This run uses the IHP SG13G2 PDK with a modified .lib file. The gates' delay, capacitance and power values were changed, so the results differ from those of the original IHP SG13G2. The other PDK files (.lef, .gds, wire RC) are unchanged.

--- config.mk ---
export PLATFORM = ihp-sg13g2
export DESIGN_NAME = pwr_activity_counter
export DESIGN_NICKNAME = d
export VERILOG_FILES = /design/src/rtl/pwr_mon_pkg.sv /design/src/rtl/pwr_edge_counter.sv /design/src/rtl/pwr_activity_counter.sv
export SDC_FILE = /design/constraint.sdc
export NUM_CORES = 1
export LEC_CHECK = 0
export BUFFER_PORTS_ARGS = -buffer_cell sg13g2_buf_2
export CORE_UTILIZATION = 50
export DETAILED_ROUTE_END_ITERATION = 16
export LIB_FILES = /design/modified/sg13g2_stdcell_typ_1p20V_25C.lib
export PLACE_DENSITY_LB_ADDON = 0.25
export SETUP_SLACK_MARGIN = 0.1
export SYNTH_ARGS = -nofsm -noshare
export SYNTH_HDL_FRONTEND = slang
export SYNTH_SLANG_ARGS = --single-unit
--- constraint.sdc ---
create_clock -name C -period 5.5 [get_ports C]
set_input_delay 0 -clock C [delete_from_list [all_inputs] [get_ports C]]
set_output_delay 0 -clock C [all_outputs]
set_load 0.05 [all_outputs]
--- src/rtl/pwr_mon_pkg.sv ---
// Shared types and defaults for the switching-activity monitor.
// Holds read FSM states, default sizes and the default counter max.
package pwr_mon_pkg;

    localparam int NCH_DEF = 8;
    localparam int CW_DEF  = 16;
    localparam int IW_DEF  = 3;

    localparam logic [CW_DEF-1:0] CNT_MAX = {CW_DEF{1'b1}};

    typedef enum logic [1:0] {
        IDLE = 2'd0,
        ACK  = 2'd1,
        WAIT = 2'd2
    } rd_state_e;

endpackage

--- src/rtl/pwr_edge_counter.sv ---
// One monitored channel: level register, rise detect, counter, overflow.
// Ports: clk, rst_n, ev (level), clr (sync clear),
//        cnt_nxt (post-update count), ovf (sticky overflow).
// PWR_CNT_SAT_EN: saturate at max instead of wrapping.
module pwr_edge_counter #(
    parameter int CW = 16
) (
    input  logic          clk,
    input  logic          rst_n,
    input  logic          ev,
    input  logic          clr,
    output logic [CW-1:0] cnt_nxt,
    output logic          ovf
);

    localparam logic [CW-1:0] MAX = {CW{1'b1}};

    logic          ev_q;
    logic          rise;
    logic          ovf_nxt;
    logic [CW-1:0] cnt;

    assign rise = ev & ~ev_q;

    // cnt_nxt is also the value a same-edge read captures.
    always_comb begin
        cnt_nxt = cnt;
        ovf_nxt = ovf;
        if (clr) begin
            cnt_nxt = '0;
            ovf_nxt = 1'b0;
        end else if (rise) begin
            if (cnt == MAX) begin
                ovf_nxt = 1'b1;
`ifdef PWR_CNT_SAT_EN
                cnt_nxt = MAX;
`else
                cnt_nxt = '0;
`endif
            end else begin
                cnt_nxt = cnt + CW'(1);
            end
        end
    end

    always_ff @(posedge clk or negedge rst_n) begin
        if (!rst_n) begin
            ev_q <= 1'b0;
            cnt  <= '0;
            ovf  <= 1'b0;
        end else begin
            ev_q <= ev;
            cnt  <= cnt_nxt;
            ovf  <= ovf_nxt;
        end
    end

endmodule

--- src/rtl/pwr_activity_counter.sv ---
// Per-channel rising-transition counters with a four-phase read port.
// Ports: C, RN (async low), EV[NCH], CLR, RD_REQ, RD_IDX[IW]
//        -> RD_ACK, RD_DATA[CW], RD_ERR, OVF[NCH].
// PWR_CNT_SAT_EN: counters saturate instead of wrapping.
module pwr_activity_counter
    import pwr_mon_pkg::*;
#(
    parameter int NCH = NCH_DEF,
    parameter int CW  = CW_DEF,
    parameter int IW  = IW_DEF
) (
    input  logic           C,
    input  logic           RN,
    input  logic [NCH-1:0] EV,
    input  logic           CLR,
    input  logic           RD_REQ,
    input  logic [IW-1:0]  RD_IDX,
    output logic           RD_ACK,
    output logic [CW-1:0]  RD_DATA,
    output logic           RD_ERR,
    output logic [NCH-1:0] OVF
);

    logic [CW-1:0] cnt_nxt [NCH];
    logic [CW-1:0] sel_data;
    logic          sel_err;
    rd_state_e     state;

    for (genvar i = 0; i < NCH; i++) begin : g_ch
        pwr_edge_counter #(
            .CW(CW)
        ) u_ch (
            .clk    (C),
            .rst_n  (RN),
            .ev     (EV[i]),
            .clr    (CLR),
            .cnt_nxt(cnt_nxt[i]),
            .ovf    (OVF[i])
        );
    end

    // Compare-based mux keeps out-of-range indices from
    // reaching the array and yields zero for them.
    always_comb begin
        sel_data = '0;
        sel_err  = (int'(RD_IDX) >= NCH);
        for (int i = 0; i < NCH; i++) begin
            if (RD_IDX == IW'(i)) begin
                sel_data = cnt_nxt[i];
            end
        end
    end

    always_ff @(posedge C or negedge RN) begin
        if (!RN) begin
            state   <= IDLE;
            RD_ACK  <= 1'b0;
            RD_DATA <= '0;
            RD_ERR  <= 1'b0;
        end else begin
            unique case (state)
                IDLE: begin
                    RD_ACK <= 1'b0;
                    if (RD_REQ) begin
                        RD_DATA <= sel_data;
                        RD_ERR  <= sel_err;
                        state   <= ACK;
                    end
                end
                ACK: begin
                    RD_ACK <= 1'b1;
                    state  <= RD_REQ ? WAIT : IDLE;
                end
                WAIT: begin
                    if (!RD_REQ) begin
                        RD_ACK <= 1'b0;
                        state  <= IDLE;
                    end
                end
                default: begin
                    RD_ACK <= 1'b0;
                    state  <= IDLE;
                end
            endcase
        end
    end

endmodule

--- ihp-sg13g2_excerpts/config.mk ---
# Some lines of ihp-sg13g2/config.mk
# A value set with ?= is a default, which the design's own settings replace.
export DONT_USE_CELLS += \
sg13g2_lgcp_1 \
sg13g2_sighold \
sg13g2_slgcp_1 \
sg13g2_dfrbp_2
export IO_PLACER_V ?= Metal2
export IO_PLACER_H ?= Metal3
export MIN_ROUTING_LAYER    ?= Metal2
export MAX_ROUTING_LAYER    ?= Metal5
--- ihp-sg13g2_excerpts/tech.lef ---
# Some lines of ihp-sg13g2/lef/sg13g2_tech.lef
LAYER Metal1
  TYPE ROUTING ;
  DIRECTION HORIZONTAL ;
  PITCH 0.42 ;
  WIDTH 0.16 ;
END Metal1
LAYER Metal2
  TYPE ROUTING ;
  DIRECTION VERTICAL ;
  PITCH 0.48 ;
  WIDTH 0.20 ;
END Metal2
LAYER Metal3
  TYPE ROUTING ;
  DIRECTION HORIZONTAL ;
  PITCH 0.42 ;
  WIDTH 0.20 ;
END Metal3
LAYER Metal4
  TYPE ROUTING ;
  DIRECTION VERTICAL ;
  PITCH 0.48 ;
  WIDTH 0.20 ;
END Metal4
LAYER Metal5
  TYPE ROUTING ;
  DIRECTION HORIZONTAL ;
  PITCH 0.42 ;
  WIDTH 0.20 ;
END Metal5
# Some lines of ihp-sg13g2/lef/sg13g2_stdcell.lef
SITE CoreSite
  CLASS CORE ;
  SIZE 0.48 BY 3.78 ;
END CoreSite
--- ihp-sg13g2_excerpts/setRC.tcl ---
# Some lines of ihp-sg13g2/setRC.tcl
# Resistance in kohm and capacitance in pF, per um of wire. Final timing uses extracted values instead.
set_layer_rc -layer Metal2 -resistance 2.53519E-03 -capacitance 1.69121E-04
set_layer_rc -layer Metal3 -resistance 1.54329E-03 -capacitance 1.82832E-04
set_layer_rc -layer Metal4 -resistance 6.31424E-04 -capacitance 1.66454E-04
set_layer_rc -layer Metal5 -resistance 6.84051E-04 -capacitance 8.57431E-05
set_wire_rc -signal -resistance 2.07259E-03 -capacitance 1.73072E-04
set_wire_rc -clock -resistance 2.48603E-03 -capacitance 1.44812E-04
--- ihp-sg13g2_excerpts/modified/cells.lib ---
/* modified .lib: these are not the original PDK's values */
/* An excerpt, not the whole library; the values are the modified ones that the flow read. It holds,
   for a selection of cell families, the type with the most instances after synthesis (run 1). Some
   cells of the worst setup path after layout (run 1) are included. Some of that path's arcs have
   their delay table, with only the index points near the path's slews and loads. Of an arc's
   conditions, only those that set its delay on the path are kept. The other tables are samples, cut
   to their first index points. Everything else is left out. */
/* /design/modified/sg13g2_stdcell_typ_1p20V_25C.lib (modified) */
library (sg13g2_stdcell_typ_1p20V_25C) {
  delay_model : table_lookup;
  capacitive_load_unit (1,pf);
  leakage_power_unit : "1pW";
  time_unit : "1ns";
  voltage_unit : "1V";
  input_threshold_pct_fall : 50;
  input_threshold_pct_rise : 50;
  nom_voltage : 1.2;
  output_threshold_pct_fall : 50;
  output_threshold_pct_rise : 50;
  slew_lower_threshold_pct_fall : 20;
  slew_lower_threshold_pct_rise : 20;
  slew_upper_threshold_pct_fall : 80;
  slew_upper_threshold_pct_rise : 80;
  power_lut_template (POWER_7x7ds1) {
    variable_1 : input_transition_time;
    variable_2 : total_output_net_capacitance;
  }
  lu_table_template (TIMING_DELAY_7x7ds1) {
    variable_1 : input_net_transition;
    variable_2 : total_output_net_capacitance;
  }
  power_lut_template (passive_POWER_7x1ds1) {
    variable_1 : input_transition_time;
  }
  cell (sg13g2_a221oi_1) {
    area : 14.5152;
    pin (Y) {
      direction : "output";
      function : "!((A1*A2)+(B1*B2)+C1)";
      timing () {
        related_pin : "A1";
        timing_sense : negative_unate;
        timing_type : combinational;
        when : "(A2 * B1 * !B2 * !C1)";
        cell_rise (TIMING_DELAY_7x7ds1) {
          index_1 ("0.0966, 0.174, 0.3294");
          index_2 ("0.001, 0.0234");
          values ( \
            "0.216219, 0.54048", \
            "0.247698, 0.577205", \
            "0.292894, 0.643123" \
          );
        }
      }
    }
    pin (A1) {
      direction : "input";
      capacitance : 0.00305555;
      rise_capacitance : 0.00302949;
      fall_capacitance : 0.00308161;
    }
    pin (A2) {
      direction : "input";
      capacitance : 0.00309254;
      rise_capacitance : 0.00314228;
      fall_capacitance : 0.00304282;
    }
    pin (B1) {
      direction : "input";
      capacitance : 0.00301227;
      rise_capacitance : 0.0030037;
      fall_capacitance : 0.00302084;
    }
    pin (B2) {
      direction : "input";
      capacitance : 0.00311121;
      rise_capacitance : 0.00317781;
      fall_capacitance : 0.00304462;
    }
    pin (C1) {
      direction : "input";
      capacitance : 0.00294158;
      rise_capacitance : 0.00302137;
      fall_capacitance : 0.00286178;
    }
  }
  cell (sg13g2_a22oi_1) {
    area : 10.8486;
    cell_leakage_power : 174.97;
    pin (Y) {
      direction : "output";
      function : "!((A1*A2)+(B1*B2))";
    }
    pin (A1) {
      direction : "input";
      capacitance : 0.00319672;
      rise_capacitance : 0.00317299;
      fall_capacitance : 0.00322045;
    }
    pin (A2) {
      direction : "input";
      capacitance : 0.00318856;
      rise_capacitance : 0.00324147;
      fall_capacitance : 0.00313566;
    }
    pin (B1) {
      direction : "input";
      capacitance : 0.00312901;
      rise_capacitance : 0.0032703;
      fall_capacitance : 0.00298772;
    }
    pin (B2) {
      direction : "input";
      capacitance : 0.00310585;
      rise_capacitance : 0.00317115;
      fall_capacitance : 0.00304056;
    }
  }
  cell (sg13g2_and2_1) {
    area : 9.072;
    cell_leakage_power : 108.712;
    pin (X) {
      direction : "output";
      function : "(A*B)";
    }
    pin (A) {
      direction : "input";
      capacitance : 0.00266969;
      rise_capacitance : 0.00267159;
      fall_capacitance : 0.00266778;
    }
    pin (B) {
      direction : "input";
      capacitance : 0.00266293;
      rise_capacitance : 0.00271897;
      fall_capacitance : 0.00260688;
    }
  }
  cell (sg13g2_and4_1) {
    area : 14.5152;
    pin (X) {
      direction : "output";
      function : "(A*B*C*D)";
      timing () {
        related_pin : "D";
        timing_sense : positive_unate;
        timing_type : combinational;
        cell_rise (TIMING_DELAY_7x7ds1) {
          index_1 ("0.174, 0.3294");
          index_2 ("0.001, 0.0234");
          values ( \
            "0.259643, 0.375942", \
            "0.303196, 0.423236" \
          );
        }
      }
    }
    pin (A) {
      direction : "input";
      capacitance : 0.00248826;
      rise_capacitance : 0.00247422;
      fall_capacitance : 0.0025023;
    }
    pin (B) {
      direction : "input";
      capacitance : 0.00262058;
      rise_capacitance : 0.00265677;
      fall_capacitance : 0.00258438;
    }
    pin (C) {
      direction : "input";
      capacitance : 0.00261575;
      rise_capacitance : 0.00266172;
      fall_capacitance : 0.00256978;
    }
    pin (D) {
      direction : "input";
      capacitance : 0.00262411;
      rise_capacitance : 0.00267999;
      fall_capacitance : 0.00256822;
    }
  }
  cell (sg13g2_buf_1) {
    area : 7.2576;
    cell_leakage_power : 157.753;
    pin (X) {
      direction : "output";
      function : "A";
      timing () {
        related_pin : "A";
        timing_sense : positive_unate;
        timing_type : combinational;
        cell_rise (TIMING_DELAY_7x7ds1) {
          index_1 ("0.0186, 0.0966");
          index_2 ("0.001, 0.0234");
          values ( \
            "0.0482099, 0.111856", \
            "0.0804851, 0.144751" \
          );
        }
      }
    }
    pin (A) {
      direction : "input";
      capacitance : 0.0024671;
      rise_capacitance : 0.00249908;
      fall_capacitance : 0.00243511;
    }
  }
  cell (sg13g2_dfrbpq_1) {
    area : 48.9888;
    cell_leakage_power : 566.673;
    pin (Q) {
      direction : "output";
      function : "IQ";
      timing () {
        related_pin : "CLK";
        timing_sense : non_unate;
        timing_type : rising_edge;
        cell_rise (TIMING_DELAY_7x7ds1) {
          index_1 ("0.0186, 0.0966, 0.174");
          index_2 ("0.001, 0.0234, 0.039");
          values ( \
            "0.225089, 0.319041, 0.381416", \
            "0.279192, 0.373971, 0.436513", \
            "0.316155, 0.41076, 0.473286" \
          );
        }
      }
    }
    pin (CLK) {
      direction : "input";
      capacitance : 0.00279738;
      rise_capacitance : 0.00299904;
      fall_capacitance : 0.0025621;
      internal_power () {
        rise_power (passive_POWER_7x1ds1) {
          index_1 ("0.0186, 0.0966");
          values ( \
            "0.0127038, 0.0122596" \
          );
        }
      }
    }
    pin (D) {
      direction : "input";
      capacitance : 0.00143382;
      rise_capacitance : 0.00142363;
      fall_capacitance : 0.00144402;
    }
    pin (RESET_B) {
      direction : "input";
      capacitance : 0.00513753;
      rise_capacitance : 0.00514756;
      fall_capacitance : 0.00512916;
    }
    ff (IQ,IQN) {
      clear : "RESET_B'";
      clocked_on : "CLK";
      next_state : "D";
    }
  }
  cell (sg13g2_inv_1) {
    area : 5.4432;
    cell_leakage_power : 72.4537;
    pin (Y) {
      direction : "output";
      function : "!(A)";
      timing () {
        related_pin : "A";
        timing_sense : negative_unate;
        timing_type : combinational;
        cell_rise (TIMING_DELAY_7x7ds1) {
          index_1 ("0.0186, 0.0966, 0.174");
          index_2 ("0.001, 0.0234");
          values ( \
            "0.0308471, 0.127345", \
            "0.0597501, 0.191068", \
            "0.074189, 0.241545" \
          );
        }
      }
    }
    pin (A) {
      direction : "input";
      capacitance : 0.00249468;
      rise_capacitance : 0.0025397;
      fall_capacitance : 0.00244967;
    }
  }
  cell (sg13g2_mux2_1) {
    area : 18.144;
    cell_leakage_power : 352.265;
    pin (X) {
      direction : "output";
      function : "(!S*A0)+(S*A1)";
      timing () {
        related_pin : "A0";
        timing_sense : positive_unate;
        timing_type : combinational;
        cell_rise (TIMING_DELAY_7x7ds1) {
          index_1 ("0.0186, 0.0966");
          index_2 ("0.001, 0.0234");
          values ( \
            "0.0769849, 0.1458", \
            "0.111591, 0.18073" \
          );
        }
      }
    }
    pin (A0) {
      direction : "input";
      capacitance : 0.00308641;
      rise_capacitance : 0.00313354;
      fall_capacitance : 0.00303927;
    }
    pin (A1) {
      direction : "input";
      capacitance : 0.00320192;
      rise_capacitance : 0.00324886;
      fall_capacitance : 0.00315498;
    }
    pin (S) {
      direction : "input";
      capacitance : 0.00560584;
      rise_capacitance : 0.00565721;
      fall_capacitance : 0.00555447;
    }
  }
  cell (sg13g2_nand2_1) {
    area : 7.2576;
    cell_leakage_power : 80.4331;
    pin (Y) {
      direction : "output";
      function : "!(A*B)";
    }
    pin (A) {
      direction : "input";
      capacitance : 0.00271277;
      rise_capacitance : 0.00275198;
      fall_capacitance : 0.00267357;
    }
    pin (B) {
      direction : "input";
      capacitance : 0.00279943;
      rise_capacitance : 0.00291027;
      fall_capacitance : 0.00268859;
    }
  }
  cell (sg13g2_nand3b_1) {
    area : 12.7008;
    pin (Y) {
      direction : "output";
      function : "!(!A_N*B*C)";
      timing () {
        related_pin : "B";
        timing_sense : negative_unate;
        timing_type : combinational;
        cell_fall (TIMING_DELAY_7x7ds1) {
          index_1 ("0.0966, 0.174");
          index_2 ("0.0234, 0.039, 0.0648");
          values ( \
            "0.214642, 0.303741, 0.450471", \
            "0.244188, 0.334929, 0.482198" \
          );
        }
      }
    }
    pin (A_N) {
      direction : "input";
      capacitance : 0.00208921;
      rise_capacitance : 0.00211737;
      fall_capacitance : 0.00206103;
    }
    pin (B) {
      direction : "input";
      capacitance : 0.0027947;
      rise_capacitance : 0.00289406;
      fall_capacitance : 0.00269534;
    }
    pin (C) {
      direction : "input";
      capacitance : 0.00281045;
      rise_capacitance : 0.00292448;
      fall_capacitance : 0.00269642;
    }
  }
  cell (sg13g2_nor2_1) {
    area : 7.2576;
    cell_leakage_power : 82.0943;
    pin (Y) {
      direction : "output";
      function : "!(A+B)";
      internal_power () {
        related_pin : "B";
        rise_power (POWER_7x7ds1) {
          index_1 ("0.0186, 0.0966");
          index_2 ("0.001, 0.0234");
          values ( \
            "0.00266232, 0.00316028", \
            "0.00256289, 0.00285839" \
          );
        }
      }
    }
    pin (A) {
      direction : "input";
      capacitance : 0.00346638;
      rise_capacitance : 0.00343389;
      fall_capacitance : 0.00349887;
    }
    pin (B) {
      direction : "input";
      capacitance : 0.00332773;
      rise_capacitance : 0.00341176;
      fall_capacitance : 0.00324369;
    }
  }
  cell (sg13g2_nor3_1) {
    area : 9.072;
    pin (Y) {
      direction : "output";
      function : "!(A+B+C)";
      timing () {
        related_pin : "B";
        timing_sense : negative_unate;
        timing_type : combinational;
        cell_rise (TIMING_DELAY_7x7ds1) {
          index_1 ("0.0966, 0.174, 0.3294");
          index_2 ("0.001, 0.0234");
          values ( \
            "0.154373, 0.47823", \
            "0.179877, 0.520213", \
            "0.213506, 0.600362" \
          );
        }
      }
    }
    pin (A) {
      direction : "input";
      capacitance : 0.00343252;
      rise_capacitance : 0.00338595;
      fall_capacitance : 0.00347907;
    }
    pin (B) {
      direction : "input";
      capacitance : 0.00344538;
      rise_capacitance : 0.00343442;
      fall_capacitance : 0.00345634;
    }
    pin (C) {
      direction : "input";
      capacitance : 0.00330459;
      rise_capacitance : 0.00339285;
      fall_capacitance : 0.00321633;
    }
  }
  cell (sg13g2_o21ai_1) {
    area : 9.072;
    cell_leakage_power : 181.095;
    pin (Y) {
      direction : "output";
      function : "!((A1+A2)*B1)";
      timing () {
        related_pin : "A1";
        timing_sense : negative_unate;
        timing_type : combinational;
        cell_rise (TIMING_DELAY_7x7ds1) {
          index_1 ("0.0186, 0.0966, 0.174");
          index_2 ("0.001, 0.0234, 0.039");
          values ( \
            "0.0969202, 0.324259, 0.479927", \
            "0.138255, 0.371246, 0.527324", \
            "0.165132, 0.411459, 0.568109" \
          );
        }
      }
    }
    pin (A1) {
      direction : "input";
      capacitance : 0.00418072;
      rise_capacitance : 0.00429558;
      fall_capacitance : 0.00406586;
    }
    pin (A2) {
      direction : "input";
      capacitance : 0.00414234;
      rise_capacitance : 0.00437415;
      fall_capacitance : 0.00391054;
    }
    pin (B1) {
      direction : "input";
      capacitance : 0.00397994;
      rise_capacitance : 0.00409153;
      fall_capacitance : 0.00386835;
    }
  }
  cell (sg13g2_or2_1) {
    area : 9.072;
    cell_leakage_power : 81.5754;
    pin (X) {
      direction : "output";
      function : "(A+B)";
      timing () {
        related_pin : "A";
        timing_sense : positive_unate;
        timing_type : combinational;
        cell_rise (TIMING_DELAY_7x7ds1) {
          index_1 ("0.0186, 0.0966");
          index_2 ("0.001, 0.0234");
          values ( \
            "0.0806044, 0.174948", \
            "0.133748, 0.22884" \
          );
        }
      }
    }
    pin (A) {
      direction : "input";
      capacitance : 0.00244406;
      rise_capacitance : 0.00243471;
      fall_capacitance : 0.00245341;
    }
    pin (B) {
      direction : "input";
      capacitance : 0.00227415;
      rise_capacitance : 0.00232547;
      fall_capacitance : 0.00222282;
    }
  }
  cell (sg13g2_tielo) {
    area : 7.2576;
    cell_leakage_power : 56.1126;
    pin (L_LO) {
      direction : "output";
      function : "0";
    }
  }
  cell (sg13g2_xnor2_1) {
    area : 14.5152;
    cell_leakage_power : 151.918;
    pin (Y) {
      direction : "output";
      function : "!(A^B)";
      timing () {
        related_pin : "B";
        timing_sense : positive_unate;
        timing_type : combinational;
        when : "A";
        cell_fall (TIMING_DELAY_7x7ds1) {
          index_1 ("0.174, 0.3294");
          index_2 ("0.001, 0.0234");
          values ( \
            "0.137223, 0.241525", \
            "0.170011, 0.277215" \
          );
        }
      }
      internal_power () {
        related_pin : "B";
        rise_power (POWER_7x7ds1) {
          index_1 ("0.0186, 0.0966");
          index_2 ("0.001, 0.0234");
          values ( \
            "0.00771602, 0.00768395", \
            "0.00738895, 0.00754187" \
          );
        }
      }
    }
    pin (A) {
      direction : "input";
      capacitance : 0.00668993;
      rise_capacitance : 0.00672943;
      fall_capacitance : 0.00665043;
    }
    pin (B) {
      direction : "input";
      capacitance : 0.00605509;
      rise_capacitance : 0.00608044;
      fall_capacitance : 0.00602974;
    }
  }
}
The following results are with the modified .lib, not the original.
; Word-level counts from Yosys, hierarchy flattened
; Index checks and enable logic that the tools add are counted.
[classes]
addsub = 8
eq_ne = 19
mux = 62
bitwise_logic = 16
n_reduce_logical = 28
[op_table]
columns = op, n
row1 = $mux 16, 32
row2 = $add 16x1->16 const B, 8
row3 = $eq 16x16->1 const B, 8
row4 = $reduce_bool 2->1, 16
row5 = $mux 1, 25
row6 = $reduce_and 2->1, 10
row7 = $eq 3x3->1 const B, 4
row8 = $and 1x1->1, 8
row9 = $not 1->1, 8
row10 = $eq 3x2->1 const B, 2
row11 = $mux 2, 3
row12 = $pmux 2 s3, 1
row13 = $ne 2x2->1 const B, 2
row14 = $eq 3x1->1 const B, 1
row15 = $logic_not 3->1, 1
row16 = $eq 2x1->1 const B, 1
row17 = $eq 2x2->1 const B, 1
row18 = $logic_not 2->1, 1
row19 = $pmux 1 s2, 1
[word_totals]
register_bits = 163
inputBits = 15
output_inout_bits = 26
elab_cells = 160

; Depth between registers and ports, before layout
; Gate-level depths: netlist (run 1).
[depth]
word_depth = 12
mapped_depth = 9
mapped_depth_nobuf = 8

; Modules after synthesis
; A second synthesis (run 1) with hierarchy kept.
[unflattened]
cells_unflattened = 966
hier_area_um2 = 16655.5
[by_module_without_submodules]
columns = module, n_inst, cells_each, area_each_um2
row1 = pwr_edge_counter, 8, 93, 1654.7
row2 = pwr_activity_counter, 1, 222, 3417.6

; Worst setup path after synthesis (run 1)
; No wires, ideal clock.
[synth_path]
path_kind = flip-flop to flip-flop
from = register g_ch[2].u_ch.cnt[2]
to = register RD_DATA[15]
t_arrival_ns = 1.841
t_required_ns = 5.298
setup_slack_ns = 3.457
path_stages_with_launch = 8
synth_period_minus_slack_ns = 2.043
path_cell_list = dfrbpq_1 -> nand4_1 -> nor4_2 -> nand4_1 -> xnor2_1 -> a221oi_1 -> and4_1 -> a22oi_1
[synth_via]
elab_chain_cells = 10
word_cells_on_any_way = 11
[synth_rtl]
columns = item, line_no
row1 = start: declaration, pwr_edge_counter.sv:21  ; logic [CW-1:0] cnt;
row2 = start signal: assignment, pwr_edge_counter.sv:53  ; cnt <= cnt_nxt;
row3 = $add 16x1->16 or $eq 16x16->1 (tied branches), "pwr_edge_counter.sv:41, pwr_edge_counter.sv:33"
row4 = $mux 16 (*), pwr_edge_counter.sv:33  ; if (cnt == MAX) begin
row5 = $mux 16 (*), pwr_edge_counter.sv:32  ; end else if (rise) begin
row6 = $mux 16 (*), pwr_edge_counter.sv:29  ; if (clr) begin
row7 = $mux 16 (*) (6 in a row), pwr_activity_counter.sv:48  ; if (RD_IDX == IW'(i)) begin
row8 = end signal: assignment, pwr_activity_counter.sv:65  ; RD_DATA <= sel_data;
row9 = end: declaration, pwr_activity_counter.sv:19  ; output logic [CW-1:0] RD_DATA,
; Mark *: on every way between the ends. The rest lies on a longest branch, timed or not.
; A chain may end at the register's enable or synchronous reset.

; Worst setup path in the final report (run 1)
[layout_path]
from = register g_ch[4].u_ch.cnt[0]
to = register RD_DATA[15]
[layout_via]
elab_chain_cells = 8
word_cells_on_any_way = 9
[layout_rtl]
columns = item, line_no
row1 = start: declaration, pwr_edge_counter.sv:21
row2 = start signal: assignment, pwr_edge_counter.sv:53
row3 = $add 16x1->16 or $eq 16x16->1 (tied branches), "pwr_edge_counter.sv:41, pwr_edge_counter.sv:33"
row4 = $mux 16 (*), pwr_edge_counter.sv:33
row5 = $mux 16 (*), pwr_edge_counter.sv:32
row6 = $mux 16 (*), pwr_edge_counter.sv:29
row7 = $mux 16 (*) (4 in a row), pwr_activity_counter.sv:48
; Marks and branches as above.

; The excerpt's cells in the synthesized netlist (run 1)
[synth_cells_by_type]
columns = cell_type, n, area_um2
row1 = dfrbpq_1, 163, 7985.2
row2 = nor2_1, 160, 1161.2
row3 = xnor2_1, 75, 1088.6
row4 = buf_1, 46, 333.8
row5 = nand2_1, 39, 283.0
row6 = inv_1, 35, 190.5
row7 = and2_1, 28, 254.0
row8 = a22oi_1, 27, 292.9
row9 = and4_1, 23, 333.8
row10 = o21ai_1, 19, 172.4
row11 = nor3_1, 17, 154.2
row12 = a221oi_1, 9, 130.6
row13 = or2_1, 6, 54.4
row14 = mux2_1, 4, 72.6
row15 = nand3b_1, 4, 50.8
row16 = tielo, 1, 7.3
row17 = types not in the excerpt (18), 230, 2676.2
row18 = all cells, 886, 15241.8

; Cell delays on the worst setup path of the routed design (run 1)
; Extracted parasitics: loads include the wires, and delays are computed at the effective capacitance, not at the whole load.
[layout_launch]
path_kind = flip-flop to flip-flop
launch_clk_at_ns = 0.3700
[layout_arcs]
columns = cell_type, pins, edge_in_out, input_wire_delay_ns, input_slew_ns, load_pF, cell_delay_ns, t_out_ns
row1 = dfrbpq_1, CLK->Q, rise->rise, 0.0000, 0.0239, 0.0165, 0.2938, 0.6638
row2 = nand3b_1, B->Y, rise->fall, 0.0002, 0.1083, 0.0283, 0.2469, 0.9109
row3 = nor3_1, B->Y, fall->rise, 0.0004, 0.2397, 0.0220, 0.5311, 1.4424
row4 = nand4_1, B->Y, rise->fall, 0.0003, 0.5085, 0.0140, 0.2970, 1.7396
row5 = xnor2_1, B->Y, fall->fall, 0.0002, 0.2294, 0.0112, 0.1970, 1.9369
row6 = a221oi_1, A1->Y, fall->rise, 0.0002, 0.1071, 0.0042, 0.2664, 2.2035
row7 = and4_1, D->X, rise->rise, 0.0000, 0.2018, 0.0037, 0.2817, 2.4852
row8 = a22oi_1, B1->Y, rise->fall, 0.0000, 0.0610, 0.0025, 0.0957, 2.5809
[layout_path_end]
t_arrival_ns = 2.5809
t_required_ns = 5.6626
setup_slack_ns = 3.0816

The following results are with the modified .lib, not the original.
==> out/metrics.yaml, run 1 <==
cts_tree: "built"
synth.most_common_cell: "dfrbpq_1"
drv_fanout: 1
hold_violations: 0
dp_cells: 933
avgSynthCellArea_um2: 17.2
nets: 1010
peakVddDrop_v: 0.00252
grtUsageTotal_pct: 9.10
syn_nets: 901
worstSkewPairLatency_ns: 0.37
status: "finished with violations"
fin_setup_tns_ns: 0
path_depth: 7
synth_cell_type_count: 34
drt_pre_antenna_iters: 4
ys_warn_count: 1
path_clk_slew_ns: 0.03
setup_ws_ns: 3.08
grt_pass1_vias: 6722
grt_max_degree: 17
rsz0062_at_grt: "no"
fin_crit_sh_pct: 44.0
fmax_mhz: 414
ys_top_cells_by_count: "163 x dfrbpq_1, 160 x nor2_1, 75 x xnor2_1"
cp_slowest_cell: "nor3_1"
portBuffers: 39
crit_path_end_kind: "register"
wl_metal2_um: 14800
synth_cells: 886
fillerInstances: 1540
clock_sinks: 163
routed-wl-metal4_um: 898
tightest_slew_ns: 0.578
drtIter0Drc: 261
dr_total_vias: 6329
fin_skew_ns: 0.00655
antenna_found_initial: 0
crit_chain: "nand3b_1, nor3_1, nand4_1, xnor2_1, a221oi_1, and4_1, a22oi_1"
grt_pass1_wl_um: 45700
tap_cells: 0
rows: 45
utilization_pct: 58.5
overflow: 0
critPathTopFamily: "simple AND/OR/NAND/NOR gates"
cts_buffers: 49
io_pins: 41
synth-seq-cells: 163
yosysSeqAreaShare_pct: 52.4
post-place-ws_ns: 3.05
die_y_um: 210
post_cts_resized: 0
min_path_cells: 2
synth_area_leader_cell: "dfrbpq_1"
htree_levels: 5
stdcell_count: 996
drv_slew: 0
setup_viol: 0
area_delta_synth_final_pct: 13.7
cp-start-kind: "register"
hpwl_um: 22500
drc_errors: 0
synth_top_area_share_pct: 52.4
drive_above_1_share_pct: 10.1
cpPeakStageDelay_ns: 0.53
maxCapViolCount: 0
power_density_nw_per_um2: 222
synth_area_um2: 15200
worstPathRequired_ns: 5.66
diodes: 0
dieArea_um2: 43900
relSlewSlack_pct: 76.9
die_w_um: 210
cp_num_buf_inv: 0
cp_max_fo: 5
clock_path_buffers: 3
synthTopCellsByArea: "dfrbpq_1 52%, nor2_1 7.6%, xnor2_1 7.1%"
dr_wl_metal3_um: 13500
wl_per_cell_um: 29.3
viasPerCell: 6.35
ctsRootBufferMaster: "buf_8"
core_area_um2: 29600
violations: "max-fanout violations"
synthFlopType: "dfrbpq_1"
leakage_nw: 882
worstHoldPathType: "in -> reg"
min_period_ns: 2.42
antenna_left: 0
cp.arrival_ns: 2.58
initial_core_util_pct: 51.4
globalplace.congestion: 0.462
wl_um: 29200
crit_type: "reg -> reg"
reg2regPathDepth: 7
worst register-to-register path: stages, from the launching register on:
cell	delay (ns)
dfrbpq_1	0.29
nand3b_1	0.25
nor3_1	0.53
nand4_1	0.30
xnor2_1	0.20
a221oi_1	0.27
and4_1	0.28
a22oi_1	0.10
sequential cells by signal, summed over array words and instances, names as in the netlist:
signal	count
RD_ACK	1
g_ch.u_ch.ev_q	8
state	2
RD_DATA	16
g_ch.u_ch.cnt	128
g_ch.u_ch.ovf	8
layer usage:
| metal | global-route usage (%) | part of all wire (%) |
|---|---|---|
| Metal4 | 0.0500 | 3.1 |
| Metal3 | 15.0 | 46 |
| Metal5 | 0 | 0 |
| Metal2 | 22.1 | 51 |
cells by family (layout without fill, tap and decap cells):
| group | count (synthesis) | after routing | share of synthesized area [%] |
|---|---|---|---|
| AND/OR/NAND/NOR | 431 | 431 | 25.4 |
| flip-flops | 163 | 163 | 52.4 |
| XOR/XNOR | 128 | 128 | 12.2 |
| buffers and inverters | 86 | 196 | 3.88 |
| AO/OA/AOI/OAI | 70 | 70 | 4.85 |
| multiplexers | 7 | 7 | 1.23 |
| other | 1 | 1 | 0.0476 |
stage by stage:
step / hold WS, ns / total power [mW] / area, µm²
2_1_floorplan: 0.0464 / 2.04 / 15200
3_3_place_gp: 0.116 / 2.12 / 15600
3_5_place_dp: 0.118 / 2.12 / 15600
4_1_cts: 0.0773 / 3.86 / 17300
5_1_grt: 0.0684 / 3.93 / 17300
6_report: 0.104 / 3.85 / 17300
path summary, 6_finish.rpt:
kind	startpoint	to	slack [ns]
max	g_ch[4].u_ch.cnt[0]$_DFF_PN0_	RD_DATA[15]$_DFFE_PN0P_	3.08
min	EV[7]	g_ch[7].u_ch.ev_q$_DFF_PN0_	0.10
max reg2reg	g_ch[4].u_ch.cnt[0]$_DFF_PN0_	RD_DATA[15]$_DFFE_PN0P_	3.08
min reg2reg	RD_ACK$_DFFE_PN0P_	RD_ACK$_DFFE_PN0P_	0.43
max in group asynchronous	RN	g_ch[2].u_ch.cnt[14]$_DFF_PN0_	4.10
min in group asynchronous	RN	g_ch[7].u_ch.cnt[0]$_DFF_PN0_	0.25
cell type report:
cell class	instances	area (µm²)	share of cell area, %
clock buffer	52	1530	8.83
inverter	35	191	1.10
multi-input combinational	636	6660	38.4
sequential	163	7990	46.1
tie	1	7.26	0.0419
timing repair buffer	109	962	5.55
power by group:
part | internal (mW) | switching [mW]
combinational | 0.0763 | 0.124
sequential | 1.90 | 0.0141
clock | 1.34 | 0.402
total | 3.31 | 0.541
what timing repair did:
action                                 4_1_cts  5_1_grt
endpoints found under the hold margin       15        0
hold buffers                                11        0
setup buffers                                0        0
placed cells by master (no fill, tap or decap), drive strengths merged, types with 23 or more instances in the layout:
master,netlist,final
xor2,53,53
inv,35,35
buf,51,150
nand4,32,32
dfrbpq,163,163
and4,23,23
xnor2,75,75
nor2b,42,42
nor2,160,160
and2,28,28
nand3,35,35
a22oi,27,27
nand2,39,39
(Power assumes the default switching activity.)
==> run 2, diff against run 1 <==
Clock period 5.5 ns to 2.1 ns, I/O delays scaled along.
The following results are with the modified .lib, not the original.
==> run 2 against run 1 <==
Effect of this change:
- the run ends with max-fanout violations, negative setup slack unresolved
- final area rose by 9.3%
- largest power group unchanged
- combinational power rose to 2.8 times the previous value
- die area did not move
==> out/metrics.yaml, run 2 (synthesis gave the netlist of run 1 again) <==
drv_fanout: 1
cp-start-kind: "register"
fillerInstances: 1430
drv_slew: 0
clock_sinks: 163
ctsRootBufferMaster: "buf_8"
antenna_found_initial: 0
die_y_um: 210
wl_metal2_um: 16400
dieArea_um2: 43900
cts_tree: "built"
grt_pass1_wl_um: 47600
overflow: 0
power_density_nw_per_um2: 535
drc_errors: 0
setup_viol: 3
cpPeakStageDelay_ns: 0.32
worstSkewPairLatency_ns: 0.38
dr_total_vias: 7018
routed-wl-metal4_um: 1100
area_delta_synth_final_pct: 24.3
fin_skew_ns: 0.00621
fin_setup_tns_ns: -0.0506
wl_um: 31500
tap_cells: 0
min_period_ns: 2.13
portBuffers: 39
grt_max_degree: 17
drt_pre_antenna_iters: 5
drive_above_1_share_pct: 14.9
cp_slowest_cell: "a221oi_1"
core_area_um2: 29600
layout_common_cells: "208 x buf_1, 157 x dfrbpq_1, 143 x nor2_1"
fmax_mhz: 469
stdcell_count: 1170
maxCapViolCount: 0
nets: 1184
setup_ws_ns: -0.0328
status: "finished with violations"
tightest_slew_ns: 0.491
crit_chain: "nand4_1, nor4_2, buf_2, and4_1, xor2_1, a221oi_1, and4_1, a22oi_1"
dp_cells: 1036
regMostFlops: "g_ch.u_ch.cnt"
grt_pass1_vias: 7105
cp_num_buf_inv: 1
worstHoldPathType: "in -> reg"
violations: "max-fanout violations, negative setup slack"
htree_levels: 5
rsz0062_at_grt: "yes"
globalplace.congestion: 0.461
critPathTopFamily: "simple AND/OR/NAND/NOR gates"
rows: 45
io_pins: 41
viasPerCell: 6.00
initial_core_util_pct: 51.4
die_w_um: 210
crit_path_end_kind: "register"
peakVddDrop_v: 0.00559
drtIter0Drc: 310
path_clk_slew_ns: 0.03
worstPathRequired_ns: 2.27
diodes: 0
cp_max_fo: 2
antenna_left: 0
crit_type: "reg -> reg"
hold_violations: 0
cp_common_cell: "and4_1"
final_common_cell: "buf_1"
top_regs: "g_ch.u_ch.cnt (128), RD_DATA (16)"
clock_path_buffers: 3
largest_reg_flops: 128
leakage_nw: 819
wl_per_cell_um: 27.0
hpwl_um: 23700
cp.arrival_ns: 2.30
grtUsageTotal_pct: 9.45
dr_wl_metal3_um: 14000
fin_crit_sh_pct: 102
cts_buffers: 49
relSlewSlack_pct: 80.4
==> run 2: cell types whose count changed in the layout (fill, tap and decap cells not counted), moves of 8 or more <==
cell and delta:
buf_1 +149, nor4_2 +8, nor2_2 +17, buf_2 +19
nor2_1 -17, nor4_1 -8
==> run 2: routing by layer <==
layer,GRT usage (%),up-vias,part of all wire [%]
Metal4,0.170,4,3.5
Metal2,23.3,3162,52
Metal5,0,-,0.11
Metal1,-,3681,-
Metal3,15.2,171,44
==> run 2: power by group <==
part / switching (mW) / internal, mW / total, mW
clock: 1.07 / 3.50 / 4.57
sequential: 0.0400 / 4.97 / 5.01
combinational: 0.336 / 0.219 / 0.555
total: 1.45 / 8.69 / 10.1
==> run 2: worst paths after layout <==
check                                                   start                             end  slack (ns)  cells past startpoint
worst max register to register  g_ch[4].u_ch.cnt[5]$_DFF_PN0_         RD_DATA[13]$_DFFE_PN0P_       -0.03                      8
worst max-delay path            g_ch[4].u_ch.cnt[5]$_DFF_PN0_         RD_DATA[13]$_DFFE_PN0P_       -0.03                      8
worst min-delay path                                      CLR   g_ch[5].u_ch.cnt[4]$_DFF_PN0_        0.04                      3
max in group asynchronous                                  RN  g_ch[2].u_ch.cnt[12]$_DFF_PN0_        1.42                      4
worst min register to register             RD_ACK$_DFFE_PN0P_              RD_ACK$_DFFE_PN0P_        0.44                      2
min in group asynchronous                                  RN   g_ch[6].u_ch.cnt[6]$_DFF_PN0_        0.07                      2
==> run 2: final cells by class <==
cell class                      count  area, µm²  share of cell area, %
Multi-Input combinational cell    636       6880                   36.3
Clock buffer                       52       1530                   8.08
Sequential cell                   163       8000                   42.2
Timing Repair Buffer              283       2340                   12.4
Tie cell                            1       7.26                 0.0383
Inverter                           35        191                   1.01
==> run 2: stage by stage <==
stage / hold WS, ns / util, % / total power, mW / area, µm² / worst slack, ns
finish: 0.0427 / 63.9 / 10.1 / 19000 / -0.0328
global route: 0.0484 / 63.9 / 10.4 / 19000 / -0.147
CTS: 0.0243 / 62.4 / 10.2 / 18500 / -0.0284
detailed placement: 0.114 / 55.4 / 5.57 / 16400 / -0.0899
global placement: 0.112 / 55.4 / 5.57 / 16400 / -0.0137
floorplan: 0.0464 / - / 5.35 / 15200 / 0.0570
==> run 2: what timing repair did <==
action / 4_1_cts / 5_1_grt
gates cloned: 0 / 0
pin swaps: 25 / 45
endpoints found under the hold margin: 11 / 0
resized for setup: 13 / 49
hold buffers: 9 / 0
endpoints found under the setup margin: 9 / 17
setup buffers: 45 / 28
==> run 2: worst min-delay path: cells and delay by family <==
kind | cells | cell delay, ns
buffers and inverters | 2 | 0.26
and+or+nand+nor | 1 | 0.10
